Note: the PDK is modified. The flow below ran on IHP SG13G2 with a modified .lib file, in which the cells' delays, pin capacitances and power were randomly rescaled. The results are therefore not those of the original IHP SG13G2. The other PDK files (.lef, .gds, wire RC) are unchanged.

**src/rtl/riscv_pkg.sv**
```systemverilog
// Shared RV32 definitions: register width, writeback select codes, load funct3 codes.
package riscv_pkg;

  localparam int XLEN = 32;

  // Writeback select: which value the WB mux sends to the register file.
  localparam logic [1:0] WB_SEL_ALU = 2'b00;
  localparam logic [1:0] WB_SEL_MEM = 2'b01;
  localparam logic [1:0] WB_SEL_PC4 = 2'b10;
  localparam logic [1:0] WB_SEL_IMM = 2'b11;

  // Load size/sign codes (funct3 of the LOAD opcode).
  localparam logic [2:0] F3_LB  = 3'b000;
  localparam logic [2:0] F3_LH  = 3'b001;
  localparam logic [2:0] F3_LW  = 3'b010;
  localparam logic [2:0] F3_LBU = 3'b100;
  localparam logic [2:0] F3_LHU = 3'b101;

endpackage

```
**src/rtl/load_align.sv**
```systemverilog
// Combinational load formatter: picks the addressed byte/halfword out of an
// aligned memory word, extends it, and flags accesses that straddle their size.
module load_align
  import riscv_pkg::*;
(
  input  logic [XLEN-1:0] rdata,
  input  logic [2:0]      funct3,
  input  logic [1:0]      off,
  output logic [XLEN-1:0] data,
  output logic            misaligned
);

  logic [7:0]  byte_sel;
  logic [15:0] half_sel;

  // Lane selection and extension; unknown funct3 passes the raw word through.
  always_comb begin
    byte_sel   = rdata[{off, 3'b000} +: 8];
    half_sel   = off[1] ? rdata[31:16] : rdata[15:0];
    data       = rdata;
    misaligned = 1'b0;
    case (funct3)
      F3_LB:  data = {{24{byte_sel[7]}}, byte_sel};
      F3_LBU: data = {24'h0, byte_sel};
      F3_LH: begin
        data       = {{16{half_sel[15]}}, half_sel};
        misaligned = off[0];
      end
      F3_LHU: begin
        data       = {16'h0, half_sel};
        misaligned = off[0];
      end
      F3_LW: begin
        data       = rdata;
        misaligned = (off != 2'b00);
      end
      default: begin
        data       = rdata;
        misaligned = 1'b0;
      end
    endcase
  end

endmodule

```
**src/rtl/mem_wb_stage.sv**
```systemverilog
// MEM/WB pipeline register: captures memory-stage results plus formatted load
// data, gates the register-file write, and counts retired instructions.
//
// Pipeline control: on each rising edge, flush inserts a bubble (all WB state
// cleared), otherwise stall holds every register and the counter, otherwise the
// MEM-stage values are captured. There is no ready/valid backpressure; mem_valid
// marks a real instruction and wb_valid follows it one cycle later.
module mem_wb_stage
  import riscv_pkg::*;
#(
  parameter int CNT_WIDTH = 32
) (
  input  logic                 clk,
  input  logic                 reset,
  input  logic                 stall,
  input  logic                 flush,
  input  logic                 mem_valid,
  input  logic [XLEN-1:0]      mem_alu_result,
  input  logic [XLEN-1:0]      mem_pc_plus_4,
  input  logic [XLEN-1:0]      mem_immediate,
  input  logic [1:0]           mem_mem_to_reg,
  input  logic [4:0]           mem_rd,
  input  logic                 mem_reg_write,
  input  logic [2:0]           mem_funct3,
  input  logic [XLEN-1:0]      dmem_rdata,
  output logic [XLEN-1:0]      wb_alu_result,
  output logic [XLEN-1:0]      wb_mem_data,
  output logic [XLEN-1:0]      wb_pc_plus_4,
  output logic [XLEN-1:0]      wb_immediate,
  output logic [1:0]           wb_mem_to_reg,
  output logic [4:0]           wb_rd,
  output logic                 wb_reg_write,
  output logic                 wb_valid,
  output logic                 wb_misaligned,
  output logic [CNT_WIDTH-1:0] instret
);

  logic [XLEN-1:0] load_data;
  logic            load_mis;
  logic            misaligned;
  logic            reg_write_next;
  logic            retire;

  load_align u_load_align (
    .rdata      (dmem_rdata),
    .funct3     (mem_funct3),
    .off        (mem_alu_result[1:0]),
    .data       (load_data),
    .misaligned (load_mis)
  );

  // Misalignment only matters for a real instruction that actually loads.
  always_comb begin
    misaligned     = load_mis & mem_valid & (mem_mem_to_reg == WB_SEL_MEM);
    reg_write_next = mem_reg_write & mem_valid & (mem_rd != 5'd0) & ~misaligned;
    retire         = mem_valid & ~misaligned;
  end

  // WB register bank with flush > stall > capture priority.
  always_ff @(posedge clk or posedge reset) begin
    if (reset) begin
      wb_alu_result <= '0;
      wb_mem_data   <= '0;
      wb_pc_plus_4  <= '0;
      wb_immediate  <= '0;
      wb_mem_to_reg <= '0;
      wb_rd         <= '0;
      wb_reg_write  <= 1'b0;
      wb_valid      <= 1'b0;
      wb_misaligned <= 1'b0;
    end else if (flush) begin
      wb_alu_result <= '0;
      wb_mem_data   <= '0;
      wb_pc_plus_4  <= '0;
      wb_immediate  <= '0;
      wb_mem_to_reg <= '0;
      wb_rd         <= '0;
      wb_reg_write  <= 1'b0;
      wb_valid      <= 1'b0;
      wb_misaligned <= 1'b0;
    end else if (!stall) begin
      wb_alu_result <= mem_alu_result;
      wb_mem_data   <= load_data;
      wb_pc_plus_4  <= mem_pc_plus_4;
      wb_immediate  <= mem_immediate;
      wb_mem_to_reg <= mem_mem_to_reg;
      wb_rd         <= mem_rd;
      wb_reg_write  <= reg_write_next;
      wb_valid      <= mem_valid;
      wb_misaligned <= misaligned;
    end
  end

  // Retired-instruction counter; wraps naturally at its width.
  always_ff @(posedge clk or posedge reset) begin
    if (reset) begin
      instret <= '0;
    end else if (!flush && !stall && retire) begin
      instret <= instret + CNT_WIDTH'(1);
    end
  end

endmodule

```
**config.mk**
```make
export PLATFORM = ihp-sg13g2
export DESIGN_NAME = mem_wb_stage
export DESIGN_NICKNAME = d
export VERILOG_FILES = /design/src/rtl/riscv_pkg.sv /design/src/rtl/load_align.sv /design/src/rtl/mem_wb_stage.sv
export SDC_FILE = /design/constraint.sdc
export NUM_CORES = 1
export LEC_CHECK = 0
export BUFFER_PORTS_ARGS = -buffer_cell sg13g2_buf_2
export CAP_MARGIN = 20
export CORE_ASPECT_RATIO = 0.75
export CORE_MARGIN = 20
export CORE_UTILIZATION = 51
export DETAILED_ROUTE_END_ITERATION = 8
export LIB_FILES = /design/modified/sg13g2_stdcell_typ_1p20V_25C.lib
export PLACE_DENSITY = 0.85
export SYNTH_ARGS = -nofsm -noshare
export SYNTH_HDL_FRONTEND = slang
export SYNTH_SLANG_ARGS = --single-unit
```
**constraint.sdc**
```tcl
create_clock -name clk -period 3.8 [get_ports clk]
set_input_delay 1.14 -clock clk [delete_from_list [all_inputs] [get_ports clk]]
set_output_delay 1.14 -clock clk [all_outputs]
set_load 0.02 [all_outputs]
```
**ihp-sg13g2_excerpts/config.mk**
```make
# Some lines of ihp-sg13g2/config.mk
# The design's config.mk overrides what is set with ?=.
export DONT_USE_CELLS += \
sg13g2_lgcp_1 \
sg13g2_sighold \
sg13g2_slgcp_1 \
sg13g2_dfrbp_2
export IO_PLACER_V ?= Metal2
export IO_PLACER_H ?= Metal3
export CORE_MARGIN ?= 17.5
export PLACE_DENSITY ?= 0.65
export MIN_ROUTING_LAYER    ?= Metal2
export MAX_ROUTING_LAYER    ?= Metal5
```
**ihp-sg13g2_excerpts/tech.lef**
```lef
# Some lines of ihp-sg13g2/lef/sg13g2_tech.lef
LAYER Metal2
  TYPE ROUTING ;
  DIRECTION VERTICAL ;
  PITCH 0.48 ;
  WIDTH 0.20 ;
END Metal2
LAYER Metal3
  TYPE ROUTING ;
  DIRECTION HORIZONTAL ;
  PITCH 0.42 ;
  WIDTH 0.20 ;
END Metal3
LAYER Metal4
  TYPE ROUTING ;
  DIRECTION VERTICAL ;
  PITCH 0.48 ;
  WIDTH 0.20 ;
END Metal4
LAYER Metal5
  TYPE ROUTING ;
  DIRECTION HORIZONTAL ;
  PITCH 0.42 ;
  WIDTH 0.20 ;
END Metal5
# Some lines of ihp-sg13g2/lef/sg13g2_stdcell.lef
SITE CoreSite
  CLASS CORE ;
  SIZE 0.48 BY 3.78 ;
END CoreSite
```
**ihp-sg13g2_excerpts/setRC.tcl**
```tcl
# Some lines of ihp-sg13g2/setRC.tcl
# Resistance in kohm and capacitance in pF, per um of wire. Final timing uses extracted values instead.
set_layer_rc -layer Metal2 -resistance 2.53519E-03 -capacitance 1.69121E-04
set_layer_rc -layer Metal3 -resistance 1.54329E-03 -capacitance 1.82832E-04
set_layer_rc -layer Metal4 -resistance 6.31424E-04 -capacitance 1.66454E-04
set_layer_rc -layer Metal5 -resistance 6.84051E-04 -capacitance 8.57431E-05
set_wire_rc -signal -resistance 2.07259E-03 -capacitance 1.73072E-04
set_wire_rc -clock -resistance 2.48603E-03 -capacitance 1.44812E-04
```
**ihp-sg13g2_excerpts/modified/cells.lib**
```liberty
/* modified .lib (not the original values) */
/* Excerpt of the modified library that the flow read. Cells: for some kinds of gate, the type with
   the most total area after synthesis (run 1). Some cells of the worst setup path after layout (run
   1) are included. Delay tables are given for some arcs of that path, cut to the rows and columns
   near its slews and loads. Where several tables fit an arc's edges, the slowest sets its delay;
   tables that set no delay on this path are left out. The other tables are samples, cut to their
   first index points. Everything else is left out. */
/* /design/modified/sg13g2_stdcell_typ_1p20V_25C.lib (modified) */
library (sg13g2_stdcell_typ_1p20V_25C) {
  delay_model : table_lookup;
  capacitive_load_unit (1,pf);
  leakage_power_unit : "1pW";
  time_unit : "1ns";
  voltage_unit : "1V";
  nom_voltage : 1.2;
  power_lut_template (POWER_7x7ds1) {
    variable_1 : input_transition_time;
    variable_2 : total_output_net_capacitance;
  }
  lu_table_template (TIMING_DELAY_7x7ds1) {
    variable_1 : input_net_transition;
    variable_2 : total_output_net_capacitance;
  }
  power_lut_template (passive_POWER_7x1ds1) {
    variable_1 : input_transition_time;
  }
  cell (sg13g2_a21oi_1) {
    area : 9.072;
    cell_leakage_power : 141.951;
    pin (Y) {
      direction : "output";
      function : "!((A1*A2)+B1)";
      max_capacitance : 0.3;
      timing () {
        related_pin : "A1";
        timing_sense : negative_unate;
        timing_type : combinational;
        cell_rise (TIMING_DELAY_7x7ds1) {
          index_1 ("0.0186, 0.0966");
          index_2 ("0.001, 0.0234");
          values ( \
            "0.0351826, 0.134027", \
            "0.0544859, 0.158371" \
          );
        }
      }
      internal_power () {
        related_pin : "B1";
        rise_power (POWER_7x7ds1) {
          index_1 ("0.0186, 0.0966, 0.174");
          index_2 ("0.001, 0.0234, 0.039");
          values ( \
            "0.00163154, 0.00195706, 0.00192703", \
            "0.00158829, 0.00177601, 0.00181095", \
            "0.00170033, 0.00172032, 0.0017636" \
          );
        }
      }
    }
    pin (A1) {
      direction : "input";
      capacitance : 0.002381;
    }
    pin (A2) {
      direction : "input";
      capacitance : 0.0024091;
    }
    pin (B1) {
      direction : "input";
      capacitance : 0.00227385;
    }
  }
  cell (sg13g2_and2_1) {
    area : 9.072;
    cell_leakage_power : 132.106;
    pin (X) {
      direction : "output";
      function : "(A*B)";
      max_capacitance : 0.3;
    }
    pin (A) {
      direction : "input";
      capacitance : 0.00239001;
    }
    pin (B) {
      direction : "input";
      capacitance : 0.00238395;
    }
  }
  cell (sg13g2_and2_2) {
    area : 10.8864;
    pin (X) {
      direction : "output";
      function : "(A*B)";
      max_capacitance : 0.6;
      timing () {
        related_pin : "B";
        timing_sense : positive_unate;
        timing_type : combinational;
        cell_rise (TIMING_DELAY_7x7ds1) {
          index_1 ("0.0186, 0.0966, 0.174");
          index_2 ("0.001, 0.0468");
          values ( \
            "0.101067, 0.192135", \
            "0.140384, 0.232278", \
            "0.169191, 0.263139" \
          );
        }
      }
    }
    pin (A) {
      direction : "input";
      capacitance : 0.00238632;
    }
    pin (B) {
      direction : "input";
      capacitance : 0.00240003;
    }
  }
  cell (sg13g2_buf_1) {
    area : 7.2576;
    cell_leakage_power : 131.277;
    pin (X) {
      direction : "output";
      function : "A";
      max_capacitance : 0.3;
      timing () {
        related_pin : "A";
        timing_sense : positive_unate;
        timing_type : combinational;
        cell_rise (TIMING_DELAY_7x7ds1) {
          index_1 ("0.174, 0.3294, 0.6408");
          index_2 ("0.0234, 0.039");
          values ( \
            "0.218597, 0.274359", \
            "0.259461, 0.315118", \
            "0.31873, 0.37391" \
          );
        }
      }
    }
    pin (A) {
      direction : "input";
      capacitance : 0.00187861;
    }
  }
  cell (sg13g2_dfrbpq_1) {
    area : 48.9888;
    cell_leakage_power : 745.353;
    pin (Q) {
      direction : "output";
      function : "IQ";
      max_capacitance : 0.3;
      timing () {
        related_pin : "CLK";
        timing_sense : non_unate;
        timing_type : rising_edge;
        cell_rise (TIMING_DELAY_7x7ds1) {
          index_1 ("0.0186, 0.0966");
          index_2 ("0.001, 0.0234");
          values ( \
            "0.129739, 0.183891", \
            "0.160923, 0.215553" \
          );
        }
      }
    }
    pin (CLK) {
      direction : "input";
      capacitance : 0.00210496;
      internal_power () {
        rise_power (passive_POWER_7x1ds1) {
          index_1 ("0.0186, 0.0966");
          values ( \
            "0.00718042, 0.00692933" \
          );
        }
      }
    }
    pin (D) {
      direction : "input";
      capacitance : 0.00107891;
    }
    pin (RESET_B) {
      direction : "input";
      capacitance : 0.00386586;
    }
    ff (IQ,IQN) {
      clear : "RESET_B'";
      clocked_on : "CLK";
      next_state : "D";
    }
  }
  cell (sg13g2_inv_1) {
    area : 5.4432;
    cell_leakage_power : 55.4428;
    pin (Y) {
      direction : "output";
      function : "!(A)";
      max_capacitance : 0.3;
      timing () {
        related_pin : "A";
        timing_sense : negative_unate;
        timing_type : combinational;
        cell_rise (TIMING_DELAY_7x7ds1) {
          index_1 ("0.0186, 0.0966");
          index_2 ("0.001, 0.0234, 0.039");
          values ( \
            "0.0162461, 0.0670686, 0.101228", \
            "0.0314684, 0.100629, 0.13615" \
          );
        }
      }
    }
    pin (A) {
      direction : "input";
      capacitance : 0.00226529;
    }
  }
  cell (sg13g2_mux2_1) {
    area : 18.144;
    cell_leakage_power : 406.459;
    pin (X) {
      direction : "output";
      function : "(!S*A0)+(S*A1)";
      max_capacitance : 0.3;
      timing () {
        related_pin : "A0";
        timing_sense : positive_unate;
        timing_type : combinational;
        cell_rise (TIMING_DELAY_7x7ds1) {
          index_1 ("0.0186, 0.0966, 0.174");
          index_2 ("0.001, 0.0234");
          values ( \
            "0.0575442, 0.108982", \
            "0.0834113, 0.135091", \
            "0.101014, 0.153344" \
          );
        }
      }
    }
    pin (A0) {
      direction : "input";
      capacitance : 0.00264152;
    }
    pin (A1) {
      direction : "input";
      capacitance : 0.00274038;
    }
    pin (S) {
      direction : "input";
      capacitance : 0.00479779;
    }
  }
  cell (sg13g2_nand2b_1) {
    area : 9.072;
    cell_leakage_power : 232.799;
    pin (Y) {
      direction : "output";
      function : "!(!A_N*B)";
      max_capacitance : 0.3;
      internal_power () {
        related_pin : "B";
        rise_power (POWER_7x7ds1) {
          index_1 ("0.0186, 0.0966");
          index_2 ("0.001, 0.0234, 0.039");
          values ( \
            "0.00224079, 0.00240873, 0.00237999", \
            "0.00208211, 0.00226405, 0.00229055" \
          );
        }
      }
    }
    pin (A_N) {
      direction : "input";
      capacitance : 0.00170406;
    }
    pin (B) {
      direction : "input";
      capacitance : 0.00229928;
    }
  }
  cell (sg13g2_nand4_1) {
    area : 10.8864;
    pin (Y) {
      direction : "output";
      function : "!(A*B*C*D)";
      max_capacitance : 0.3;
      timing () {
        related_pin : "D";
        timing_sense : negative_unate;
        timing_type : combinational;
        cell_fall (TIMING_DELAY_7x7ds1) {
          index_1 ("0.0186, 0.0966, 0.174");
          index_2 ("0.001, 0.0234, 0.039, 0.0648");
          values ( \
            "0.0680242, 0.21393, 0.31442, 0.48013", \
            "0.0892111, 0.237788, 0.338574, 0.504954", \
            "0.10373, 0.257018, 0.358245, 0.524599" \
          );
        }
      }
    }
    pin (A) {
      direction : "input";
      capacitance : 0.00218198;
    }
    pin (B) {
      direction : "input";
      capacitance : 0.00228786;
    }
    pin (C) {
      direction : "input";
      capacitance : 0.00230209;
    }
    pin (D) {
      direction : "input";
      capacitance : 0.0022795;
    }
  }
  cell (sg13g2_nor2b_1) {
    area : 9.072;
    cell_leakage_power : 237.07;
    pin (Y) {
      direction : "output";
      function : "!(A+!B_N)";
      max_capacitance : 0.3;
    }
    pin (A) {
      direction : "input";
      capacitance : 0.00333277;
    }
    pin (B_N) {
      direction : "input";
      capacitance : 0.00258316;
    }
  }
  cell (sg13g2_nor4_2) {
    area : 21.7728;
    pin (Y) {
      direction : "output";
      function : "!(A+B+C+D)";
      max_capacitance : 0.6;
      timing () {
        related_pin : "B";
        timing_sense : negative_unate;
        timing_type : combinational;
        cell_rise (TIMING_DELAY_7x7ds1) {
          index_1 ("0.174, 0.3294");
          index_2 ("0.001, 0.0468");
          values ( \
            "0.185355, 0.536428", \
            "0.213794, 0.586759" \
          );
        }
      }
    }
    pin (A) {
      direction : "input";
      capacitance : 0.00656512;
    }
    pin (B) {
      direction : "input";
      capacitance : 0.00651756;
    }
    pin (C) {
      direction : "input";
      capacitance : 0.00646615;
    }
    pin (D) {
      direction : "input";
      capacitance : 0.00630873;
    }
  }
  cell (sg13g2_o21ai_1) {
    area : 9.072;
    cell_leakage_power : 119.042;
    pin (Y) {
      direction : "output";
      function : "!((A1+A2)*B1)";
      max_capacitance : 0.3;
      timing () {
        related_pin : "A1";
        timing_sense : negative_unate;
        timing_type : combinational;
        cell_rise (TIMING_DELAY_7x7ds1) {
          index_1 ("0.0186, 0.0966, 0.174");
          index_2 ("0.001, 0.0234");
          values ( \
            "0.0862255, 0.288479", \
            "0.122999, 0.330281", \
            "0.14691, 0.366057" \
          );
        }
      }
    }
    pin (A1) {
      direction : "input";
      capacitance : 0.00387728;
    }
    pin (A2) {
      direction : "input";
      capacitance : 0.00384169;
    }
    pin (B1) {
      direction : "input";
      capacitance : 0.00369107;
    }
  }
  cell (sg13g2_or2_1) {
    area : 9.072;
    cell_leakage_power : 124.087;
    pin (X) {
      direction : "output";
      function : "(A+B)";
      max_capacitance : 0.3;
      timing () {
        related_pin : "A";
        timing_sense : positive_unate;
        timing_type : combinational;
        cell_rise (TIMING_DELAY_7x7ds1) {
          index_1 ("0.0186, 0.0966");
          index_2 ("0.001, 0.0234");
          values ( \
            "0.0434024, 0.0942026", \
            "0.0720184, 0.123222" \
          );
        }
      }
    }
    pin (A) {
      direction : "input";
      capacitance : 0.00207375;
    }
    pin (B) {
      direction : "input";
      capacitance : 0.00192958;
    }
  }
  cell (sg13g2_xnor2_1) {
    area : 14.5152;
    cell_leakage_power : 340.842;
    pin (Y) {
      direction : "output";
      function : "!(A^B)";
      max_capacitance : 0.3;
      timing () {
        related_pin : "B";
        timing_sense : positive_unate;
        timing_type : combinational;
        when : "A";
        cell_fall (TIMING_DELAY_7x7ds1) {
          index_1 ("0.0966, 0.174, 0.3294");
          index_2 ("0.001, 0.0234, 0.039");
          values ( \
            "0.12371, 0.235169, 0.311141", \
            "0.14845, 0.261286, 0.337232", \
            "0.18392, 0.299897, 0.375648" \
          );
        }
      }
    }
    pin (A) {
      direction : "input";
      capacitance : 0.00590288;
    }
    pin (B) {
      direction : "input";
      capacitance : 0.00534273;
    }
  }
}
```
Results with the modified .lib:
The excerpt's cells in the synthesized netlist (run 1)
cells by type
  cell type                      count  total area (µm²)
  dfrbpq_1                       170    8328.1
  a21oi_1                        114    1034.2
  nand2b_1                       109    988.8
  buf_1                          52     377.4
  xnor2_1                        26     377.4
  inv_1                          34     185.1
  nor2b_1                        16     145.2
  nand4_1                        10     108.9
  o21ai_1                        12     108.9
  and2_1                         6      54.4
  mux2_1                         3      54.4
  nor4_2                         2      43.5
  or2_1                          2      18.1
  and2_2                         1      10.9
  types not in the excerpt (16)  244    2265.8
  total                          801    14101.1

Slew, load and delay along the final worst setup path (run 1)
With extracted wires. A load is pins plus wire; the timer also models wire resistance, so a delay can differ from the table's value at that load.

launch
  kind = input to register
  arrival at the input port = 1.1400 ns

arcs
  cell type  timing arc  edge in and out  input wire delay (ns)  slew at the input (ns)  fanout  load (pF)  cell delay (ns)  arrival at the output (ns)
  buf_2      A to X      fall to fall     0.0001                 0.0001                  5       0.0254     0.1088           1.2488
  nor2b_2    A to Y      fall to rise     0.0003                 0.0642                  2       0.0080     0.0812           1.3303
  and2_2     B to X      rise to rise     0.0001                 0.0713                  4       0.0148     0.1552           1.4856
  nand4_1    D to Y      rise to fall     0.0001                 0.0558                  5       0.0348     0.2982           1.7840
  nor4_2     B to Y      fall to rise     0.0005                 0.3269                  3       0.0169     0.3429           2.1274
  buf_1      A to X      rise to rise     0.0002                 0.2670                  8       0.0306     0.2686           2.3962
  nand4_1    D to Y      rise to fall     0.0001                 0.1686                  1       0.0071     0.1441           2.5404
  xnor2_1    B to Y      fall to fall     0.0001                 0.0973                  1       0.0028     0.1329           2.6734

at the end point
  data arrival time = 2.6734 ns
  required time = 4.1460 ns
  slack = 1.4726 ns

Results with the modified .lib:
==> results.json, run 1 <==
{
  "run_status": "finished, violations left",
  "failing_checks": "fanout limit",
  "slew_violations": 0,
  "finalInstanceArea_sq_mm": 0.0188,
  "initial_core_util": 0.526,
  "dp_slack_ns": 1.03,
  "proportion_of_synthesized_chip_area_in_sequential_cells": 0.591,
  "required_ns": 4.15,
  "hold_path.class": "flop to flop",
  "finish.utilization": 0.703,
  "postCtsSetupBuffers": 0,
  "criticalPathCategory": "input port to flop",
  "yosysTopAreaCellShare": 0.591,
  "fanout_violations": 1,
  "yosys_warnings": 1,
  "hold_vio_cnt_final": 0,
  "grt_pass1_vias": 7543,
  "grt_start_max_net_pins": 17,
  "synth_cells": 801,
  "fillerInstances": 1201,
  "cts_num_sinks": 170,
  "ios": 314,
  "grt_usage": 0.112,
  "remaining_drc_errors": 0,
  "synth_top_cells_by_area": "dfrbpq_1, a21oi_1, nand2b_1",
  "slew-limit-headroom": 0.838,
  "detail_route.vias_per_cell": 5.95,
  "antenna_found_initial": 0,
  "worstSkewPairLatency_ns": 0.45,
  "yosys.area_share.xor_xnor": 0.0329,
  "synth_ff_type": "dfrbpq_1",
  "total_wirelength_um": 37000,
  "drtIter0Drc": 438,
  "port_buffers": 313,
  "die_area_sq_mm": 0.0427,
  "total_setup_violations_reported_at_the_end_of_the_flow": 0,
  "estimated_wirelength_of_the_detail_placed_design_um": 29400,
  "clock_skew_ns": 0.00502,
  "cts_hold_buffers": 0,
  "fin_crit_sh": 0.612,
  "setup.worst_path.end_class": "flop",
  "antenna-diode-count": 0,
  "finalWeightedCongestion": 0.615,
  "cts_tree": "built",
  "synth_area_per_cell_sq_um": 17.6,
  "cp-start-kind": "input port",
  "power_density_mw_per_mm2": 226,
  "ys_seq_elements": 170,
  "count_of_vias_placed_by_the_detailed_router": 7253,
  "clkTransAtPathRegs_ns": 0.03,
  "fin_tns_setup_ns": 0,
  "grt_overflow_total": 0,
  "worst-path-max-fanout": 8,
  "final-instance-count-excl-fill": 1219,
  "rows": 37,
  "r2r_setup_slack_ns": 2.04,
  "cts-buffers-inserted": 49,
  "first_pass_grt_wire_length_um": 55200,
  "postCtsResizedCells": 0,
  "timing.critical_path.arrival_ns": 2.67,
  "drt.antenna.violating_nets": 0,
  "max-clock-path-buffers": 3,
  "nWellTaps": 0,
  "holdWs_ns": 0.230,
  "dpl_cell_area_sq_mm": 0.0172,
  "post_synthesis_compound_gate_area_fraction": 0.128,
  "cts_htree_levels": 5,
  "grt_metal2_usage": 0.270,
  "final_stage_net_count": 1355,
  "area_growth_syn_to_layout_pct": 33.5,
  "ys_types": 30,
  "maximum_resistive_drop_on_vdd_v": 0.00525,
  "floorplan.core_area_sq_mm": 0.0268,
  "tightest_slew_ns": 0.407,
  "grtUsagemetal3": 0.184,
  "chipHeight_um": 184,
  "multi_input_comb_area_sq_mm": 0.00510,
  "top_count_cell_post_synth": "dfrbpq_1",
  "chipWidth_um": 232,
  "share_of_final_layout_standard_cells_stronger_than_drive_strength_1": 0.310,
  "power.total_mw": 4.25,
  "metal4_resource_use_gr": 0.00197,
  "finalWorstSetupSlack_ns": 1.47,
  "simple_gate_fraction_of_synth_area": 0.197,
  "synthesis.area_sq_mm": 0.0141,
  "dr.pass1.iters": 5,
  "main_combinational_cell_family_by_area_after_synthesis": "simple AND/OR/NAND/NOR gates",
  "place_inst": 1160,
  "fmax_mhz": 430,
  "muxShareOfSynthArea": 0.00386,
  "top_usage_layer": "Metal2",
  "grt_setup_unrepaired": "false",
  "leakage_nw": 758,
  "layout_min_cycle_time_ns": 2.33,
  "routedWlPerCell_um": 30.4,
  "synthesized_nets": 945,
  "ctsRootBufferMaster": "buf_8",
  "synthTopCellsByCount": "dfrbpq_1, nand2_1, a21oi_1",
  "seq_area_sq_mm": 0.00833,
  "maxCapViolCount": 0,
  "synth_largest_area_cell": "dfrbpq_1"
}
[cells by family after synthesis]
| family | after synthesis |
|---|---|
| xor gates and xnor gates | 32 |
| buffers and inverters | 95 |
| DFF | 170 |
| AOI/OAI and AO/OA | 175 |
| muxes | 3 |
| and+or+nand+nor | 326 |
[report_power, final]
group / switching (mW) / internal [mW]
combinational: 0.227 / 0.196
clock: 0.513 / 1.62
sequential: 0.0412 / 1.65
[routing by layer]
metal / up-vias / wire (um)
Metal2: 3437 / 19200
Metal3: 165 / 17000
Metal5: - / 6
Metal4: 2 / 824
Metal1: 3649 / -
[placed cells by master (no fill, tap or decap)]
cell type,synthesis,final
and2_1,6,6
a22oi_1,11,11
and3_1,3,3
xor2_1,6,6
buf_16,0,16
nor4_1,1,1
nand2_1,136,136
dfrbpq_1,170,170
buf_2,6,323
a21oi_1,114,114
buf_1,52,107
nand3_1,19,19
and4_1,2,2
o21ai_1,12,12
nor2_1,8,8
and2_2,1,1
nand4_1,10,10
inv_1,34,34
mux2_1,3,3
a21o_1,5,5
nor4_2,2,2
nor3_1,8,8
xnor2_1,26,26
nor2b_2,2,2
nor2b_1,16,16
nor3_2,1,1
nand2b_1,109,109
buf_8,1,33
or2_1,2,2
a221oi_1,33,33
[worst paths after layout]
check	endpoint	from	cells after the start
setup / recovery	instret[25]	flush	8
hold / removal	wb_pc_plus_4[21]	wb_pc_plus_4[21]	2
setup reg to reg	instret[25]	instret[0]	7
hold reg to reg	wb_pc_plus_4[21]	wb_pc_plus_4[21]	2
max in group asynchronous	wb_mem_data[24]	reset	6
min in group asynchronous	wb_immediate[9]	reset	3
[final cells by class]
cell class	instances	share of cell area
Clock buffer	59	0.0847
Inverter	34	0.00983
Multi-Input combinational cell	536	0.271
Sequential cell	170	0.442
Timing Repair Buffer	420	0.192
[critical path, cell delays in order]
cell and delay [ns]:
buf_2 0.11, nor2b_2 0.08, and2_2 0.16, nand4_1 0.30
nor4_2 0.34, buf_1 0.27, nand4_1 0.14, xnor2_1 0.13
No activity file was read; power rests on OpenSTA's default activity.
==> inputs of run 2 (changes only) <==
ABC_AREA = 1   (was default)
CORE_UTILIZATION = 46   (was 51)
PLACE_DENSITY = 0.81   (was 0.85)
clock period = 1.9 ns   (was 3.8 ns; I/O delays follow)
Results with the modified .lib:
==> run 2 against run 1 <==
  * The flow still finishes with violations (fanout limit)
  * Final area about the same
  * Combinational power increased by 92%
  * Sequential share of layout area about the same
  * Non-clock buffer count decreased by 11
  * Core utilization decreased by 7.0 points
  * Synthesized cell count increased by 10%
  * Power increased by 98%
  * Sequential power increased by 100%
  * Critical path depth decreased by 7
  * Clock skew about the same
  * Critical endpoint is now instret[19]
  * Largest power group unchanged
  * Highest routed layer is now Metal4
==> results.json, run 2 <==
{
  "grt_start_max_net_pins": 17,
  "chipWidth_um": 242,
  "cts_tree": "built",
  "cts_htree_levels": 5,
  "failing_checks": "fanout limit",
  "holdPathStages": 2,
  "port_buffers": 313,
  "required_ns": 1.33,
  "grtUsagemetal3": 0.181,
  "run_status": "finished, violations left",
  "remaining_drc_errors": 0,
  "synthesized_nets": 1028,
  "yosysTopAreaCellShare": 0.590,
  "floorplan.core_area_sq_mm": 0.0298,
  "cts-buffers-inserted": 49,
  "launching_point_of_the_worst_reg2reg_path": "instret[0]",
  "critical-path-slowest-cell": "dfrbpq_1",
  "worst-path-max-fanout": 6,
  "fmax_mhz": 710,
  "synth_area_per_cell_sq_um": 16.0,
  "maxCapViolCount": 0,
  "antenna_found_initial": 0,
  "slew_violations": 0,
  "most_common_cell_after_layout_fill_and_taps_aside": "buf_2",
  "r2r_setup_slack_ns": 0.85,
  "proportion_of_synthesized_chip_area_in_sequential_cells": 0.590,
  "criticalPathCategory": "flop to output pin",
  "setup.worst_path.end_class": "output pin",
  "synth_largest_area_cell": "dfrbpq_1",
  "slowest_delay_ns": 0.21,
  "dr.pass1.iters": 4,
  "die_area_sq_mm": 0.0464,
  "leakage_nw": 938,
  "hold_start": "wb_mem_data[30]",
  "fillerInstances": 1459,
  "ys_types": 24,
  "clock_skew_ns": 0.00462,
  "drt.antenna.violating_nets": 0,
  "synth_ff_type": "dfrbpq_1",
  "top_usage_layer": "Metal2",
  "fin_tns_setup_ns": 0,
  "slew-limit-headroom": 0.893,
  "final_stage_net_count": 1445,
  "count_of_vias_placed_by_the_detailed_router": 7117,
  "finalWeightedCongestion": 0.660,
  "drtIter0Drc": 407,
  "synth_cells": 884,
  "finish.utilization": 0.632,
  "maximum_resistive_drop_on_vdd_v": 0.0128,
  "cts_num_sinks": 170,
  "routedWlPerCell_um": 27.9,
  "cp-start-kind": "flop",
  "chipHeight_um": 192,
  "cts_hold_buffers": 0,
  "postCtsSetupBuffers": 0,
  "ios": 314,
  "antenna-diode-count": 0,
  "worst_path_dominant_cell_family": "flip-flops",
  "grt_metal2_usage": 0.235,
  "grt_setup_unrepaired": "false",
  "area_growth_syn_to_layout_pct": 33.5,
  "total_setup_violations_reported_at_the_end_of_the_flow": 0,
  "synthTopCellsByCount": "nand2_1, inv_1, dfrbpq_1",
  "timing.critical_path.arrival_ns": 0.84,
  "fin_crit_sh": 0.741,
  "synthesis.area_sq_mm": 0.0141,
  "synth_top_cells_by_area": "dfrbpq_1, nand2_1, o21ai_1",
  "yosys_warnings": 1,
  "top_count_cell_post_synth": "nand2_1",
  "most-common-layout-cells": "buf_2, nand2_1, inv_1",
  "first_pass_grt_wire_length_um": 54700,
  "rr_endpoint": "instret[22]",
  "worstSkewPairLatency_ns": 0.46,
  "nWellTaps": 0,
  "grt_pass1_vias": 7635,
  "detail_route.vias_per_cell": 5.44,
  "length_in_cells_of_the_worst_reg_to_reg_path": 14,
  "hold_path.class": "flop to flop",
  "power_density_mw_per_mm2": 448,
  "hold_vio_cnt_final": 0,
  "share_of_final_layout_standard_cells_stronger_than_drive_strength_1": 0.303,
  "rows": 39,
  "postCtsResizedCells": 0,
  "cp_num_buf_inv": 1,
  "grt_usage": 0.103,
  "hold-path-endpoint": "wb_mem_data[30]",
  "clkTransAtPathRegs_ns": 0.03,
  "grt_overflow_total": 0,
  "metal4_resource_use_gr": 0,
  "ctsRootBufferMaster": "buf_8",
  "estimated_wirelength_of_the_detail_placed_design_um": 29700,
  "max-clock-path-buffers": 3,
  "initial_core_util": 0.474,
  "ys_seq_elements": 170,
  "layout_min_cycle_time_ns": 1.41,
  "worstPathCellList": "buf_2",
  "fanout_violations": 1,
  "tightest_slew_ns": 0.269,
  "total_wirelength_um": 36500
}
==> run 2: per-layer routing <==
layer | wire (um) | vias to the layer above
Metal5 | 0 | -
Metal4 | 768 | 0
Metal3 | 17900 | 150
Metal2 | 17900 | 3243
Metal1 | - | 3724
==> run 2: kinds of logic (layout without fill, tap and decap cells) <==
kind of cell | after synthesis | in the layout | synth area share
AO/OA/AOI/OAI | 174 | 174 | 0.117
XOR/XNOR | 22 | 22 | 0.0226
buffers and inverters | 225 | 650 | 0.102
flip-flops | 170 | 170 | 0.590
multiplexers | 8 | 8 | 0.0103
AND/OR/NAND/NOR | 285 | 285 | 0.158
==> run 2: cell type report <==
class	count	area [sq um]	share of cell area
clock buffers	59	1590	0.0846
inverters	182	1020	0.0540
multi-input cells	489	4350	0.231
flip-flops and latches	170	8330	0.442
repair buffers	409	3550	0.189
==> run 2: worst max path at each step <==
| stage | depth (start not counted) | slack (ns) | end | start |
|---|---|---|---|---|
| floorplan | 1 | 0.29 | instret[0] | reset |
| global placement | 14 | 0.29 | instret[31] | flush |
| detailed placement | 7 | 0.23 | wb_pc_plus_4[1] | flush |
| CTS | 1 | 0.47 | instret[19] | instret[19] |
| global route | 1 | 0.43 | instret[19] | instret[19] |
| finish | 1 | 0.49 | instret[19] | instret[19] |
==> run 2: where the power goes <==
group	switching, mW	internal, mW
Clock	0.981	3.24
Sequential	0.0895	3.31
Combinational	0.455	0.358
==> run 2: per-stage QoR <==
stage	std cells	setup WS [ns]	area, sq um	power (mW)	hold WS, ns
2_1_floorplan	884	0.295	14100	3.79	0.262
6_report	1309	0.492	18800	8.44	0.234
4_1_cts	1309	0.465	18800	8.47	0.234
5_1_grt	1309	0.429	18800	8.72	0.246
3_3_place_gp	1250	0.286	17200	4.22	0.223
3_5_place_dp	1250	0.233	17200	4.24	0.226
==> inputs of run 3 (changes only) <==
ABC_AREA = 0   (was 1)
CORE_UTILIZATION = 51   (was 46)
PLACE_DENSITY = 0.85   (was 0.81)
clock period = 1.45 ns   (was 1.9 ns; I/O delays follow)
Results with the modified .lib:
==> run 3 against run 2 <==
  * The flow still finishes with violations (fanout limit)
  * Clock-buffer cell count stayed put
  * Critical path depth increased by 8
  * Die area is 8.1% lower
  * Final cell count shrank 2.5%
  * Final area rose by 2.4%
  * Global-route usage up 1.2 points
  * Clock power increased by 32%
  * Core utilization grew 8.8 points
  * Power is 32% higher
  * Combinational power rose by 43%
  * Register-to-register slack got worse by 0.78 ns
  * Critical path type is now flop to flop
  * Highest routed layer is now Metal5
==> results.json, run 3 (synthesis results as in run 1) <==
{
  "remaining_drc_errors": 0,
  "critical-path-slowest-cell": "nand4_1",
  "power_density_mw_per_mm2": 578,
  "estimated_wirelength_of_the_detail_placed_design_um": 30100,
  "chipWidth_um": 232,
  "power.total_mw": 11.2,
  "cts-buffers-inserted": 49,
  "rows": 37,
  "detail_route.vias_per_cell": 5.81,
  "layout_min_cycle_time_ns": 1.38,
  "initial_core_util": 0.526,
  "finalWeightedCongestion": 0.614,
  "place_inst": 1211,
  "grt_usage": 0.114,
  "floorplan.core_area_sq_mm": 0.0268,
  "criticalPathCategory": "flop to flop",
  "total_wirelength_um": 37900,
  "final-instance-count-excl-fill": 1276,
  "final_stage_net_count": 1412,
  "detail_route_metal3_wl_um": 17800,
  "cts_num_sinks": 170,
  "routedWlPerCell_um": 29.7,
  "total_setup_violations_reported_at_the_end_of_the_flow": 0,
  "slew-limit-headroom": 0.892,
  "leakage_nw": 731,
  "timing.critical_path.arrival_ns": 1.73,
  "maxCapViolCount": 0,
  "dr.pass1.iters": 5,
  "slew_violations": 0,
  "ctsRootBufferMaster": "buf_8",
  "fin_crit_sh": 0.951,
  "most_common_cell_after_layout_fill_and_taps_aside": "buf_2",
  "ios": 314,
  "fanout_violations": 1,
  "chipHeight_um": 184,
  "first_pass_grt_wire_length_um": 56100,
  "grt_start_max_net_pins": 17,
  "max-clock-path-buffers": 3,
  "nWellTaps": 0,
  "tightest_slew_ns": 0.271,
  "run_status": "finished, violations left",
  "slowest_delay_ns": 0.17,
  "hold_path.class": "input port to flop",
  "cts_htree_levels": 5,
  "clkTransAtPathRegs_ns": 0.03,
  "fmax_mhz": 725,
  "most-common-layout-cells": "buf_2, dfrbpq_1, buf_1",
  "worst_path_dominant_cell_family": "simple AND/OR/NAND/NOR gates",
  "cp_num_buf_inv": 3,
  "required_ns": 1.81,
  "area_growth_syn_to_layout_pct": 36.8,
  "wire_length_on_metal2_um": 19500,
  "drt.antenna.violating_nets": 0,
  "port_buffers": 313,
  "clock_skew_ns": 0.00360,
  "maximum_resistive_drop_on_vdd_v": 0.0165,
  "setup.worst_path.end_class": "flop",
  "count_of_vias_placed_by_the_detailed_router": 7410,
  "antenna_found_initial": 0,
  "worst-path-max-fanout": 5,
  "antenna-diode-count": 0,
  "die_area_sq_mm": 0.0427,
  "grt_pass1_vias": 7658,
  "worstPathCellList": "nor2b_2 -> and2_2 -> nand4_1 -> buf_2 -> nor4_2 -> buf_2 -> buf_2 -> nand2_2 -> xnor2_1",
  "hold_vio_cnt_final": 0,
  "drtIter0Drc": 415,
  "critical_path.most_common_cell": "buf_2",
  "worstSkewPairLatency_ns": 0.45,
  "failing_checks": "fanout limit",
  "grt_overflow_total": 0,
  "grt_setup_unrepaired": "true",
  "share_of_final_layout_standard_cells_stronger_than_drive_strength_1": 0.315,
  "cp-start-kind": "flop",
  "fin_tns_setup_ns": 0,
  "cts_tree": "built",
  "route.metal4.wl_um": 646,
  "finish.utilization": 0.720
}
run 3: cell types whose count changed in the layout (fill, tap and decap cells not counted), moves of 17 or more:
cell,delta
buf_1,+59
a21oi_1,+87
nand3_1,-22
nand2_1,-83
inv_1,-140
xnor2_1,+17
nand2b_1,+101
o21ai_1,-108
a221oi_1,+33
run 3: cell type report:
cell class / count / area, sq um
clock buffers: 59 / 1590
inverters: 34 / 191
multi-input cells: 536 / 5110
fillers: 1178 / 7500
flip-flops and latches: 170 / 8330
repair buffers: 477 / 4060
run 3: where the power goes:
part | total, mW | switching [mW] | internal [mW]
Combinational | 1.16 | 0.612 | 0.552
Clock | 5.55 | 1.30 | 4.25
Sequential | 4.44 | 0.109 | 4.33
run 3: worst paths after layout:
path	startpoint	to	slack [ns]	cells after the start
hold reg to reg	wb_pc_plus_4[24]	wb_pc_plus_4[24]	0.23	2
hold / removal	mem_immediate[18]	wb_immediate[18]	0.14	3
setup / recovery	instret[0]	instret[20]	0.07	9
setup reg to reg	instret[0]	instret[20]	0.07	9
max in group asynchronous	reset	wb_immediate[19]	0.62	4
min in group asynchronous	reset	wb_alu_result[13]	0.39	3
run 3: what timing repair did:
action,CTS,global route
setup buffers,1,5
pin swaps,1,6
setup endpoints to repair,1,39
hold buffers,0,0
gates resized for setup,1,8
run 3: layer usage:
| layer | vias to the layer above | GRT usage | part of all wire |
|---|---|---|---|
| Metal1 | 3764 | - | - |
| Metal2 | 3499 | 0.272 | 0.51 |
| Metal3 | 145 | 0.193 | 0.47 |
| Metal5 | - | 0 | 0.00026 |
| Metal4 | 2 | 0 | 0.017 |
run 3: worst reg2reg max path: cells and delay by family, from the launching register on:
kind / cells / stage delay, ns
buf+inv: 3 / 0.47
flops: 1 / 0.15
xor+xnor: 1 / 0.09
simple gates: 5 / 0.57
run 3: per-stage QoR:
step | setup WS, ns | cell area [sq um] | hold WS [ns]
after floorplan | -0.155 | 14100 | 0.259
after global placement | -0.327 | 17600 | 0.217
after detailed placement | -0.432 | 17600 | 0.220
after CTS | 0.00272 | 19200 | 0.116
after global routing | -0.0468 | 19300 | 0.103
final | 0.0714 | 19300 | 0.143
